[src/rtl/serial_adder_pkg.sv]
// Shared definitions for the digit-serial adder: FSM encoding and the
// step/counter sizing helpers derived from WIDTH and DIGIT.
package serial_adder_pkg;

    typedef enum logic {
        IDLE = 1'b0,
        RUN  = 1'b1
    } state_t;

    function automatic int calc_steps(input int width, input int digit);
        return (digit > 0) ? width / digit : 1;
    endfunction

    // A single-step adder still needs a one-bit counter to keep the datapath legal.
    function automatic int calc_cnt_width(input int width, input int digit);
        int w;
        w = $clog2(calc_steps(width, digit));
        return (w < 1) ? 1 : w;
    endfunction

endpackage

[src/rtl/full_adder.sv]
// Single-bit full adder; the per-bit cell of the serial adder digit chain.
module full_adder (
    input  logic a,
    input  logic b,
    input  logic cin,
    output logic sum,
    output logic cout
);

    assign sum  = a ^ b ^ cin;
    assign cout = (a & b) | (cin & (a ^ b));

endmodule

[src/rtl/serial_adder.sv]
// Multi-cycle adder: a + b + cin computed DIGIT bits per cycle, LSB digit
// first, with a start/busy/done handshake and registered results.
module serial_adder
    import serial_adder_pkg::*;
#(
    parameter int WIDTH = 8,
    parameter int DIGIT = 1
) (
    input  logic             clk,
    input  logic             rst,
    input  logic             start,
    input  logic [WIDTH-1:0] a,
    input  logic [WIDTH-1:0] b,
    input  logic             cin,
    output logic             busy,
    output logic             done,
    output logic [WIDTH-1:0] sum,
    output logic             cout,
    output logic             overflow
);

    localparam int STEPS = calc_steps(WIDTH, DIGIT);
    localparam int CW    = calc_cnt_width(WIDTH, DIGIT);
    localparam logic [CW-1:0] LAST = CW'(STEPS - 1);

    if (WIDTH < 1 || DIGIT < 1 || DIGIT > WIDTH || (WIDTH % DIGIT) != 0) begin : g_bad_params
        $error("serial_adder: DIGIT must divide WIDTH and satisfy 1 <= DIGIT <= WIDTH");
    end

    state_t               state;
    logic [CW-1:0]        cnt;
    logic [WIDTH-1:0]     opa;
    logic [WIDTH-1:0]     opb;
    logic [WIDTH-1:0]     acc;
    logic                 carry;

    logic [DIGIT-1:0]       dsum;
    logic [DIGIT:0]         chain;
    logic [WIDTH+DIGIT-1:0] widened;
    logic [WIDTH-1:0]       accnext;

    assign chain[0] = carry;

    for (genvar i = 0; i < DIGIT; i++) begin : g_cell
        full_adder u_fa (
            .a    (opa[i]),
            .b    (opb[i]),
            .cin  (chain[i]),
            .sum  (dsum[i]),
            .cout (chain[i+1])
        );
    end

    // New digit enters from the MSB side so the LSB digit ends up at bit 0.
    assign widened = {dsum, acc};
    assign accnext = widened[WIDTH+DIGIT-1:DIGIT];

    always_ff @(posedge clk) begin
        if (rst) begin
            state    <= IDLE;
            cnt      <= '0;
            opa      <= '0;
            opb      <= '0;
            acc      <= '0;
            carry    <= 1'b0;
            busy     <= 1'b0;
            done     <= 1'b0;
            sum      <= '0;
            cout     <= 1'b0;
            overflow <= 1'b0;
        end else begin
            done <= 1'b0;
            case (state)
                IDLE: begin
                    if (start) begin
                        opa   <= a;
                        opb   <= b;
                        carry <= cin;
                        acc   <= '0;
                        cnt   <= '0;
                        busy  <= 1'b1;
                        state <= RUN;
                    end
                end
                RUN: begin
                    opa   <= opa >> DIGIT;
                    opb   <= opb >> DIGIT;
                    acc   <= accnext;
                    carry <= chain[DIGIT];
                    cnt   <= cnt + CW'(1);
                    // On the last step the top cell of the chain is the word's MSB.
                    if (cnt == LAST) begin
                        sum      <= accnext;
                        cout     <= chain[DIGIT];
                        overflow <= chain[DIGIT-1] ^ chain[DIGIT];
                        done     <= 1'b1;
                        busy     <= 1'b0;
                        cnt      <= '0;
                        state    <= IDLE;
                    end
                end
                default: state <= IDLE;
            endcase
        end
    end

endmodule

[config.mk]
export PLATFORM = ihp-sg13g2
export DESIGN_NAME = serial_adder
export DESIGN_NICKNAME = d
export VERILOG_FILES = /design/src/rtl/serial_adder_pkg.sv /design/src/rtl/full_adder.sv /design/src/rtl/serial_adder.sv
export SDC_FILE = /design/constraint.sdc
export NUM_CORES = 1
export LEC_CHECK = 0
export BUFFER_PORTS_ARGS = -buffer_cell sg13g2_buf_4
export CAP_MARGIN = 20
export CORE_ASPECT_RATIO = 0.6
export CORE_MARGIN = 20
export CORE_UTILIZATION = 51
export DETAILED_ROUTE_END_ITERATION = 10
export GPL_ROUTABILITY_DRIVEN = 0
export PLACE_DENSITY = 0.85
export SLEW_MARGIN = 30
export SYNTH_ARGS = -nofsm -noshare
export SYNTH_HDL_FRONTEND = slang
export SYNTH_HIERARCHICAL = 1
export SYNTH_SLANG_ARGS = --single-unit
[constraint.sdc]
create_clock -name clk -period 0.8 [get_ports clk]
set_clock_uncertainty 0.1 [all_clocks]
set_input_delay 0.08 -clock clk [delete_from_list [all_inputs] [get_ports clk]]
set_output_delay 0.08 -clock clk [all_outputs]
set_load 0.02 [all_outputs]
==> summary.md, run 1 <==
| Metric | Value |
|---|---|
| Period utilisation layout | 1.19 |
| Failing checks | setup timing |
| Mux cell area share after synthesis | 0.0766 |
| Total GRT Usage | 0.0638 |
| Wire per inst | 22.6 um |
| Final worst setup slack | -0.150 ns |
| Vias in the first global route | 1753 |
| First-pass GRT wire length | between 10000 and 15000 um |
| Nets | between 300 and 400 |
| Cells after Synth | 199 |
| # IOs | 32 |
| Slew Limit Fails | 0 |
| Worst Hold Class | primary input to flip-flop |
| Setup-failing EPs final | 28 |
| Max Fanout on Critical Path | 8 |
| Multi-input gate area | 1630 um2 |
| Commonest non-fill, non-tap cell in the layout | buf_4 |
| Status | complete, but fails checks |
| Min Clock Period, post-route | 0.950 ns |
| Slew margin rel. | 0.907 |
| Die span in y | around 100 um |
| CTS max path bufs | 2 |
| Register area | 1970 um2 |
| Arrival time at the worst endpoint | roughly 0.96 ns |
| Largest cells by area after synthesis | dfrbpq_1 55%, nand2_1 9.8%, a21oi_1 7.7% |
| Worst skew pair latency | 0.22 ns |
| Worst-margin pin slew | 0.234 ns |
| Avg Inst Size Synth | 17.9 um2 |
| Largest net degree at the start of global routing | 9 |
| R2R Setup Slk | -0.15 ns |
| Fraction of final layout cells sized beyond drive strength 1 | 0.446 |
| Hold WS | 0.0139 ns |
| Simple-Gate Fraction of Synth Area | 0.194 |
| Largest family of logic cells by synthesized area | simple AND/OR/NAND/NOR gates |
| PD cells | 807 nW/um2 |
| Pre-Repair DR Iteration Count | 4 |
| Tapcells | 0 |
| Total chip power | between 0.004 and 0.005 W |
| Xor and xnor area share after synthesis | 0.0123 |
| Root buffer cell | buf_4 |
| Grt ovf | 0 |
| DP Wirelength | 4870 um |
| Chip width | 148 um |
| Clk pin slew, worst setup/hold paths | 0.04 ns |
| CP Data Required Time | 0.81 ns |
| WL Metal2 | about 3800 um |
| Max-fanout violation count | 0 |
| Vias/cell | 5.26 |
| Crit-path max cell delay | approximately 0.22 ns |
| Final hold viol count | 0 |
| Slowest cell on crit path | dfrbpq_2 |
| Synth area leader | dfrbpq_1 |
| Post-route ant nets | 0 |
| Length of routed Metal3 wiring | between 3000 and 4000 um |
| Die area | 15500 um2 |
| CTS Sinks | 40 |
| Syn-to-layout area delta | 48.4% |
| Critical path class | flip-flop to flip-flop |
| Max H-tree Level | 3 |
| Synth cell types | 23 |
| Most frequent cells in the layout | 41 x buf_4, 40 x tiehi, 33 x nand2_2, 33 x dfrbpq_1, 23 x nand2_1 |
| Synth Cell Area | 3550 um2 |
| FILL cells | 243 |
| Max Cap Viol | 0 |
| Crit-path cells | nand4_1, buf_4, nor2_2, nor3_2 |
| Top-area cell type share of the netlist area | 0.551 |
| Placed insts | about 290 |
| Startpoint types | flip-flop |
| Initial antenna violation count | 0 |
| TritonCTS clock tree | built |
| DRT Wirelength | around 7000 um |
| Fmax | about 1100 MHz |
| P_leak | 125 nW |
| Port bufs | 31 |
| Initial DRC Count | 116 |
| Non-Filler Instances | 314 |
| Residual DRC count | 0 |
| Initial Util | 0.547 |
| Crit path capture type | flip-flop |
| Via Count | 1651 |
| N_diodes | 0 |
| Register area share after synthesis | 0.551 |
| Worst vdd ir | 0.00698 V |
| Std cell rows | 16 |
| TritonCTS buffer count | 9 |
| Synth Register Bits | 40 |
| Compound-Gate Fraction of Synth Area | 0.114 |
| RSZ-0062 raised after global routing | true |
| Core box area | 6500 um2 |
| Metal4 wire len | between 100 and 150 um |
| Yosys warnings | 4 |
| Final setup TNS | -1.83 ns |
-- metrics by stage --
step                       util  area, um2  setup slack (ns)
after detailed placement  0.699       4540           -0.0770
after global placement    0.699       4540           -0.0326
after CTS                 0.764       4970           -0.0670
after floorplan               -       3850           -0.0166
final                     0.811       5280            -0.150
after global routing      0.811       5280            -0.143
-- registers in the layout, indices dropped and copies added, names as in the netlist, 3 cells and up --
| signal | flops |
|---|---|
| acc | 7 |
| cnt | 3 |
| opa | 8 |
| opb | 8 |
| sum | 8 |
-- report_power, final --
group / internal, W / switching, W / total [W]
combinational: 0.000267 / 0.000206 / 0.000472
clock: 0.000510 / 0.000459 / 0.000969
sequential: 0.00278 / 0.0000328 / 0.00281
-- final timing paths --
kind | startpoint | endpoint | cells after the start
max reg2reg | state$_SDFF_PP0_ | overflow$_SDFFE_PP0P_ | 4
max | state$_SDFF_PP0_ | overflow$_SDFFE_PP0P_ | 4
min reg2reg | busy$_SDFFE_PP0P_ | busy$_SDFFE_PP0P_ | 2
min | rst | opa[4]$_SDFFE_PP0P_ | 3
-- worst max-delay path, delay by kind of cell, from the launching register on --
| family | cells | cell delay, ns |
|---|---|---|
| buf+inv | 1 | 0.18 |
| flops | 1 | 0.22 |
| simple gates | 3 | 0.33 |
-- logic make-up after synthesis --
logic type	after synthesis
compound gates	40
xor+xnor	3
buf+inv	16
flops	40
mux	15
other cells	1
simple gates	84
-- cell type report --
| type | count | area share |
|---|---|---|
| Multi-Input combinational cell | 142 | 0.308 |
| Clock buffer | 16 | 0.0344 |
| Timing Repair Buffer | 74 | 0.224 |
| Tie cell | 40 | 0.0550 |
| Inverter | 2 | 0.00481 |
| Sequential cell | 40 | 0.374 |
-- what timing repair did --
action | 4_1_cts | 5_1_grt
pin swaps | 14 | 32
gates resized for setup | 28 | 47
setup buffers | 0 | 4
setup endpoints to repair | 37 | 38
hold buffers | 6 | 3
endpoints found under the hold margin | 6 | 10
-- routing by layer --
metal,track usage,part of all wire,up-vias
Metal1,-,-,885
Metal2,0.153,0.53,734
Metal3,0.105,0.45,30
Metal4,0.00338,0.016,2
Metal5,0,0.00070,-
-- cells in the mapped netlist --
cell and count:
nand2_1 48, dfrbpq_1 40, a21oi_1 30, mux2_1 15, a21oi_2 8, nand2_2 8, nand3_1 8, nor2_1 7
buf_1 6, nor3_1 6, buf_2 3, buf_4 3, and2_1 2, buf_8 2, inv_2 2, nor2b_1 2
o21ai_1 2, xnor2_1 2, and4_2 1, nand3b_1 1, nand4_1 1, tiehi 1, xor2_1 1
No activity file was read; power rests on OpenSTA's default activity.
==> run 2: changes to the inputs <==
--- a/config.mk
+++ b/config.mk
@@ -5,16 +5,18 @@
 export SDC_FILE = /design/constraint.sdc
 export NUM_CORES = 1
 export LEC_CHECK = 0
+export ABC_AREA = 1
 export BUFFER_PORTS_ARGS = -buffer_cell sg13g2_buf_4
 export CAP_MARGIN = 20
 export CORE_ASPECT_RATIO = 0.6
 export CORE_MARGIN = 20
-export CORE_UTILIZATION = 51
+export CORE_UTILIZATION = 50
 export DETAILED_ROUTE_END_ITERATION = 10
 export GPL_ROUTABILITY_DRIVEN = 0
-export PLACE_DENSITY = 0.85
+export PLACE_DENSITY = 0.84
 export SLEW_MARGIN = 30
 export SYNTH_ARGS = -nofsm -noshare
 export SYNTH_HDL_FRONTEND = slang
 export SYNTH_HIERARCHICAL = 1
 export SYNTH_SLANG_ARGS = --single-unit
+export TNS_END_PERCENT = 30
==> run 2 against run 1 <==
Compared with the run above:
- the flow still finishes with violations (setup timing)
- setup slack improved by 0.0086 ns
- clock power fell by 2.1%
- largest cell class unchanged
- final area fell by 7.6%
- via count up 0.36%
- highest routed layer is now Metal4
- critical path depth is 3 higher
- critical path type unchanged
- clock-buffer cell count is 1 lower
- synthesized area down 2.8%
- core utilization fell by 5.8 points
- flip-flop and latch count unchanged
- die area decreased by 0.58%
- wire length decreased by 7.8%
==> summary.md, run 2 <==
| Metric | Value |
|---|---|
| Grt ovf | 0 |
| Die span in y | 104 um |
| N_diodes | 0 |
| Max Cap Viol | 0 |
| Wire per inst | just under 20 um |
| TritonCTS clock tree | built |
| Largest cells by area after synthesis | dfrbpq_1 57%, nand2_1 12%, a21oi_1 5.5% |
| Compound-Gate Fraction of Synth Area | 0.0929 |
| CTS Sinks | 40 |
| Nets | 351 |
| Worst-margin pin slew | 0.174 ns |
| Startpoint types | flip-flop |
| Arrival time at the worst endpoint | 0.96 ns |
| Synth area leader | dfrbpq_1 |
| Max-fanout violation count | 0 |
| Post-route ant nets | 0 |
| Most used cell, CP | nand2_2 |
| Placed insts | 305 |
| DP Wirelength | just under 5000 um |
| Fraction of final layout cells sized beyond drive strength 1 | 0.260 |
| DRT Wirelength | 6560 um |
| Residual DRC count | 0 |
| RSZ-0062 raised after global routing | true |
| Slowest cell on crit path | dfrbpq_2 |
| Final setup TNS | -3.60 ns |
| Std cell rows | 16 |
| Synth Flop Type | dfrbpq_1 |
| Critical path class | flip-flop to flip-flop |
| Chip width | 147 um |
| P_leak | 136 nW |
| Worst vdd ir | 0.0111 V |
| Cells after Synth | 212 |
| Commonest cells in the synthesized netlist | 58 x nand2_1, 40 x dfrbpq_1, 21 x a21oi_1, 16 x nor2b_1, 14 x nand3_1 |
| Pre-Repair DR Iteration Count | 4 |
| Pre-CTS setup slack | -0.133 ns |
| Register area share after synthesis | 0.567 |
| Synth Cell Area | roughly 3500 um2 |
| Port bufs | 31 |
| Initial antenna violation count | 0 |
| Crit path capture type | flip-flop |
| Xor and xnor area share after synthesis | 0.00840 |
| Vias in the first global route | 1722 |
| Mux cell area share after synthesis | 0 |
| Largest family of logic cells by synthesized area | simple AND/OR/NAND/NOR gates |
| Slew margin rel. | 0.931 |
| Failing checks | setup timing |
| Largest net degree at the start of global routing | 9 |
| Synth cell types | 24 |
| Slew Limit Fails | 0 |
| Most frequent cell after synthesis | nand2_1 |
| Setup-failing EPs final | 39 |
| Simple-Gate Fraction of Synth Area | 0.254 |
| Period utilisation layout | 1.18 |
| Top flop regs | opa x8, opb x8, sum x8 |
| Top-area cell type share of the netlist area | 0.567 |
| Final hold viol count | 0 |
| Worst skew pair latency | 0.23 ns |
| Fmax | about 1100 MHz |
| CTS max path bufs | 2 |
| Worst Hold Class | primary input to flip-flop |
| Synth Register Bits | 40 |
| PD cells | 847 nW/um2 |
| Core box area | roughly 6500 um2 |
| # IOs | 32 |
| Avg Inst Size Synth | 16.3 um2 |
| TritonCTS buffer count | 9 |
| Crit-path cells | buf_8, nand2_2, nor2b_2, nand2_2, buf_2, nand3_1, nand2_1 |
| Status | complete, but fails checks |
| Initial DRC Count | 68 |
| Clk pin slew, worst setup/hold paths | approximately 0.04 ns |
| Initial Util | 0.534 |
| Yosys warnings | 4 |
| Die area | 15400 um2 |
| CP Data Required Time | 0.81 ns |
| First-pass GRT wire length | about 10000 um |
| Max Fanout on Critical Path | 5 |
| FILL cells | 283 |
| Root buffer cell | buf_4 |
| Total GRT Usage | 0.0603 |
| Max H-tree Level | 3 |
| Register area | 1970 um2 |
| Syn-to-layout area delta | 41.2% |
| Via Count | 1657 |
| Crit-path max cell delay | 0.21 ns |
| Most frequent cells in the layout | 49 x nand2_1, 45 x buf_4, 40 x tiehi |
| Tapcells | 0 |
| Non-Filler Instances | 335 |
| Commonest non-fill, non-tap cell in the layout | nand2_1 |
| Min Clock Period, post-route | 0.942 ns |
| Vias/cell | 4.95 |
| Final worst setup slack | -0.142 ns |
| Multi-input gate area | 1300 um2 |
run 2: path summary, 6_finish.rpt:
kind | from | endpoint | slack, ns | cells past startpoint
max | state$_SDFF_PP0_ | sum[3]$_SDFFE_PP0P_ | -0.14 | 7
min | b[0] | opb[0]$_SDFFE_PP0P_ | 0.01 | 4
max reg2reg | state$_SDFF_PP0_ | sum[3]$_SDFFE_PP0P_ | -0.14 | 7
min reg2reg | busy$_SDFFE_PP0P_ | busy$_SDFFE_PP0P_ | 0.20 | 2
run 2: cell families after synthesis:
family / count (synthesis)
and+or+nand+nor: 109
DFF: 40
AOI/OAI and AO/OA: 33
buffers and inverters: 27
xor gates and xnor gates: 2
other: 1
run 2: per-layer routing:
metal	track usage	vias to the layer above	routed length, um
Metal5	0	-	0
Metal2	0.152	719	3690
Metal3	0.0965	22	2770
Metal1	-	916	-
Metal4	0	0	94
run 2: area by class of cell:
type                    count  area share
flip-flops and latches     40       0.403
multi-input cells         144       0.266
repair buffers             81       0.217
tie cells                  40      0.0595
clock buffers              15      0.0357
inverters                  15      0.0193
run 2: critical path: cells and delay by family (launching register included):
kind / cells / cell delay [ns]
buffers and inverters: 2 / 0.18
DFF: 1 / 0.21
and+or+nand+nor: 5 / 0.32
run 2: stage by stage:
stage	power [W]	hold WS, ns	utilization	instance area (um2)
after floorplan	0.00301	0.0908	-	3760
after global placement	0.00313	0.157	0.680	4410
after detailed placement	0.00315	0.156	0.680	4410
after CTS	0.00413	0.00655	0.742	4810
after global routing	0.00427	0.00832	0.753	4880
final	0.00413	0.0130	0.753	4880
run 2: timing repair:
| action | 4_1_cts | 5_1_grt |
|---|---|---|
| gates resized for setup | 7 | 11 |
| setup buffers | 2 | 2 |
| endpoints found under the hold margin | 13 | 0 |
| setup endpoints to repair | 40 | 40 |
| pin swaps | 4 | 3 |
| hold buffers | 11 | 0 |
run 2: where the power goes:
group,total [W],internal (W),switching (W)
sequential,0.00280,0.00278,0.0000267
combinational,0.000375,0.000197,0.000178
clock,0.000949,0.000496,0.000453
total,0.00413,0.00347,0.000658
==> run 3: changes to the inputs <==
--- a/config.mk
+++ b/config.mk
@@ -8,7 +8,7 @@
 export ABC_AREA = 1
 export BUFFER_PORTS_ARGS = -buffer_cell sg13g2_buf_4
 export CAP_MARGIN = 20
-export CORE_ASPECT_RATIO = 0.6
+export CORE_ASPECT_RATIO = 0.9
 export CORE_MARGIN = 20
 export CORE_UTILIZATION = 50
 export DETAILED_ROUTE_END_ITERATION = 10
==> run 3 against run 2 <==
Compared with the run above:
- the run still ends with setup timing unresolved
- sequential share of layout area shrank 0.88 points
- critical path depth grew 1
- final area grew 2.2%
- fmax shrank 2.0%
- worst hold slack gained 0.0036 ns
- die area shrank 1.4%
- register-to-register slack lost 0.02 ns
- flip-flop and latch count is the same
- global-route usage grew 0.68 points
- power grew 2.3%
- largest cell class unchanged
- highest routed layer unchanged
==> summary.md, run 3 (synthesized netlist as in run 2, its figures left out) <==
| Metric | Value |
|---|---|
| RR Startpoint | opa[0]$_SDFFE_PP0P_ |
| Final setup TNS | -4.31 ns |
| N_diodes | 0 |
| Multi-input gate area | 1390 um2 |
| Syn-to-layout area delta | 44.3% |
| Uppermost routed layer | Metal4 |
| Min Clock Period, post-route | just under 1 ns |
| Setup-failing EPs final | 40 |
| Max-fanout violation count | 0 |
| Port bufs | 31 |
| Hold WS | 0.0167 ns |
| Crit path from | opa[0]$_SDFFE_PP0P_ |
| FILL cells | 261 |
| Arrival time at the worst endpoint | 0.97 ns |
| Slew Limit Fails | 0 |
| Initial Util | 0.523 |
| Root buffer cell | buf_4 |
| Final worst setup slack | -0.161 ns |
| Vias/cell | 5.40 |
| Crit path capture type | flip-flop |
| # IOs | 32 |
| Startpoint types | flip-flop |
| Commonest non-fill, non-tap cell in the layout | nand2_1 |
| Grt ovf | 0 |
| Clk pin slew, worst setup/hold paths | ~0.05 ns |
| Failing checks | setup timing |
| Initial DRC Count | 118 |
| First-pass GRT wire length | around 11000 um |
| CTS Sinks | 40 |
| PD cells | 847 nW/um2 |
| Metal4 wire len | 366 um |
| TritonCTS buffer count | 9 |
| DRT Wirelength | 7700 um |
| Pre-Repair DR Iteration Count | 4 |
| Chip width | about 130 um |
| Die area | 15200 um2 |
| Period utilisation layout | 1.20 |
| Max Cap Viol | 0 |
| DP Wirelength | around 4700 um |
| CTS max path bufs | 2 |
| CP Data Required Time | 0.81 ns |
| WL Metal2 | 4510 um |
| Worst-margin pin slew | 0.192 ns |
| Worst Hold Class | primary input to flip-flop |
| Nets | 347 |
| Largest net degree at the start of global routing | 9 |
| RSZ-0062 raised after global routing | true |
| Worst skew pair latency | 0.23 ns |
| Register area | 1970 um2 |
| Die span in y | 119 um |
| Via Count | 1794 |
| Post-route ant nets | 0 |
| Max Fanout on Critical Path | 3 |
| Initial antenna violation count | 0 |
| Slew margin rel. | 0.924 |
| Hold wc startpoint | b[5] |
| P_leak | 144 nW |
| Final hold viol count | 0 |
| Residual DRC count | 0 |
| Core box area | roughly 6600 um2 |
| Top flop regs | opa x8, opb x8, sum x8 |
| Vias in the first global route | ~1800 |
| Fraction of final layout cells sized beyond drive strength 1 | 0.340 |
| Tapcells | 0 |
| Std cell rows | 20 |
| Worst vdd ir | 0.00559 V |
| Critical path class | flip-flop to flip-flop |
| Status | complete, but fails checks |
| Total GRT Usage | 0.0672 |
| Max H-tree Level | 3 |
| Wire per inst | 23.2 um |
| Most frequent cells in the layout | 45 x nand2_1, 41 x buf_4, 40 x tiehi |
| Fmax | 1040 MHz |
| Length of routed Metal3 wiring | 2830 um |
| TritonCTS clock tree | built |
==> run 3: cell types whose count changed in the layout (fill, tap and decap cells not counted), sizes merged <==
| cell | change |
|---|---|
| dlygate4sd3 | -1 |
| buf | -2 |
==> run 3: metrics by stage <==
stage	setup slack (ns)	instances	util	area (um2)	power, W
2_1_floorplan	-0.0393	251	-	3760	0.00301
3_3_place_gp	-0.0916	302	0.667	4400	0.00313
3_5_place_dp	-0.115	302	0.667	4400	0.00314
4_1_cts	-0.0870	331	0.741	4900	0.00417
5_1_grt	-0.232	332	0.755	4990	0.00436
6_report	-0.161	332	0.755	4990	0.00422
==> run 3: critical path: stages (launching register included) <==
cell and delay (ns):
dfrbpq_2 0.21, inv_2 0.04, nand2_2 0.04, inv_2 0.03, o21ai_1 0.17, nand2_1 0.10
o21ai_1 0.05, nand2_1 0.07, nand2_1 0.05
==> run 3: area by class of cell <==
cell class                 count  share of cell area
tie                           40              0.0582
clock buffer                  16              0.0364
sequential                    40               0.394
inverter                      15              0.0197
multi-input combinational    144               0.279
timing repair buffer          77               0.213
==> run 3: path summary, 6_finish.rpt <==
path,endpoint,slack [ns],cells past startpoint
max,carry$_SDFFE_PP0P_,-0.16,8
min,opb[5]$_SDFFE_PP0P_,0.02,4
max reg2reg,carry$_SDFFE_PP0P_,-0.16,8
min reg2reg,sum[1]$_SDFFE_PP0P_,0.20,2
==> run 3: where the power goes <==
| part | switching (W) | internal (W) |
|---|---|---|
| clock network | 0.000490 | 0.000511 |
| registers | 0.0000337 | 0.00278 |
| logic | 0.000202 | 0.000209 |
==> run 3: routing by layer <==
| metal | track usage | up-vias |
|---|---|---|
| Metal5 | 0 | - |
| Metal4 | 0.00218 | 0 |
| Metal1 | - | 914 |
| Metal2 | 0.187 | 816 |
| Metal3 | 0.0915 | 64 |
==> run 3: repair_timing <==
action | CTS | global route
setup buffers | 4 | 1
pin swaps | 10 | 5
hold endpoints to repair | 9 | 1
gates resized for setup | 25 | 17
hold buffers | 9 | 1
endpoints found under the setup margin | 39 | 40
cloned | 0 | 0
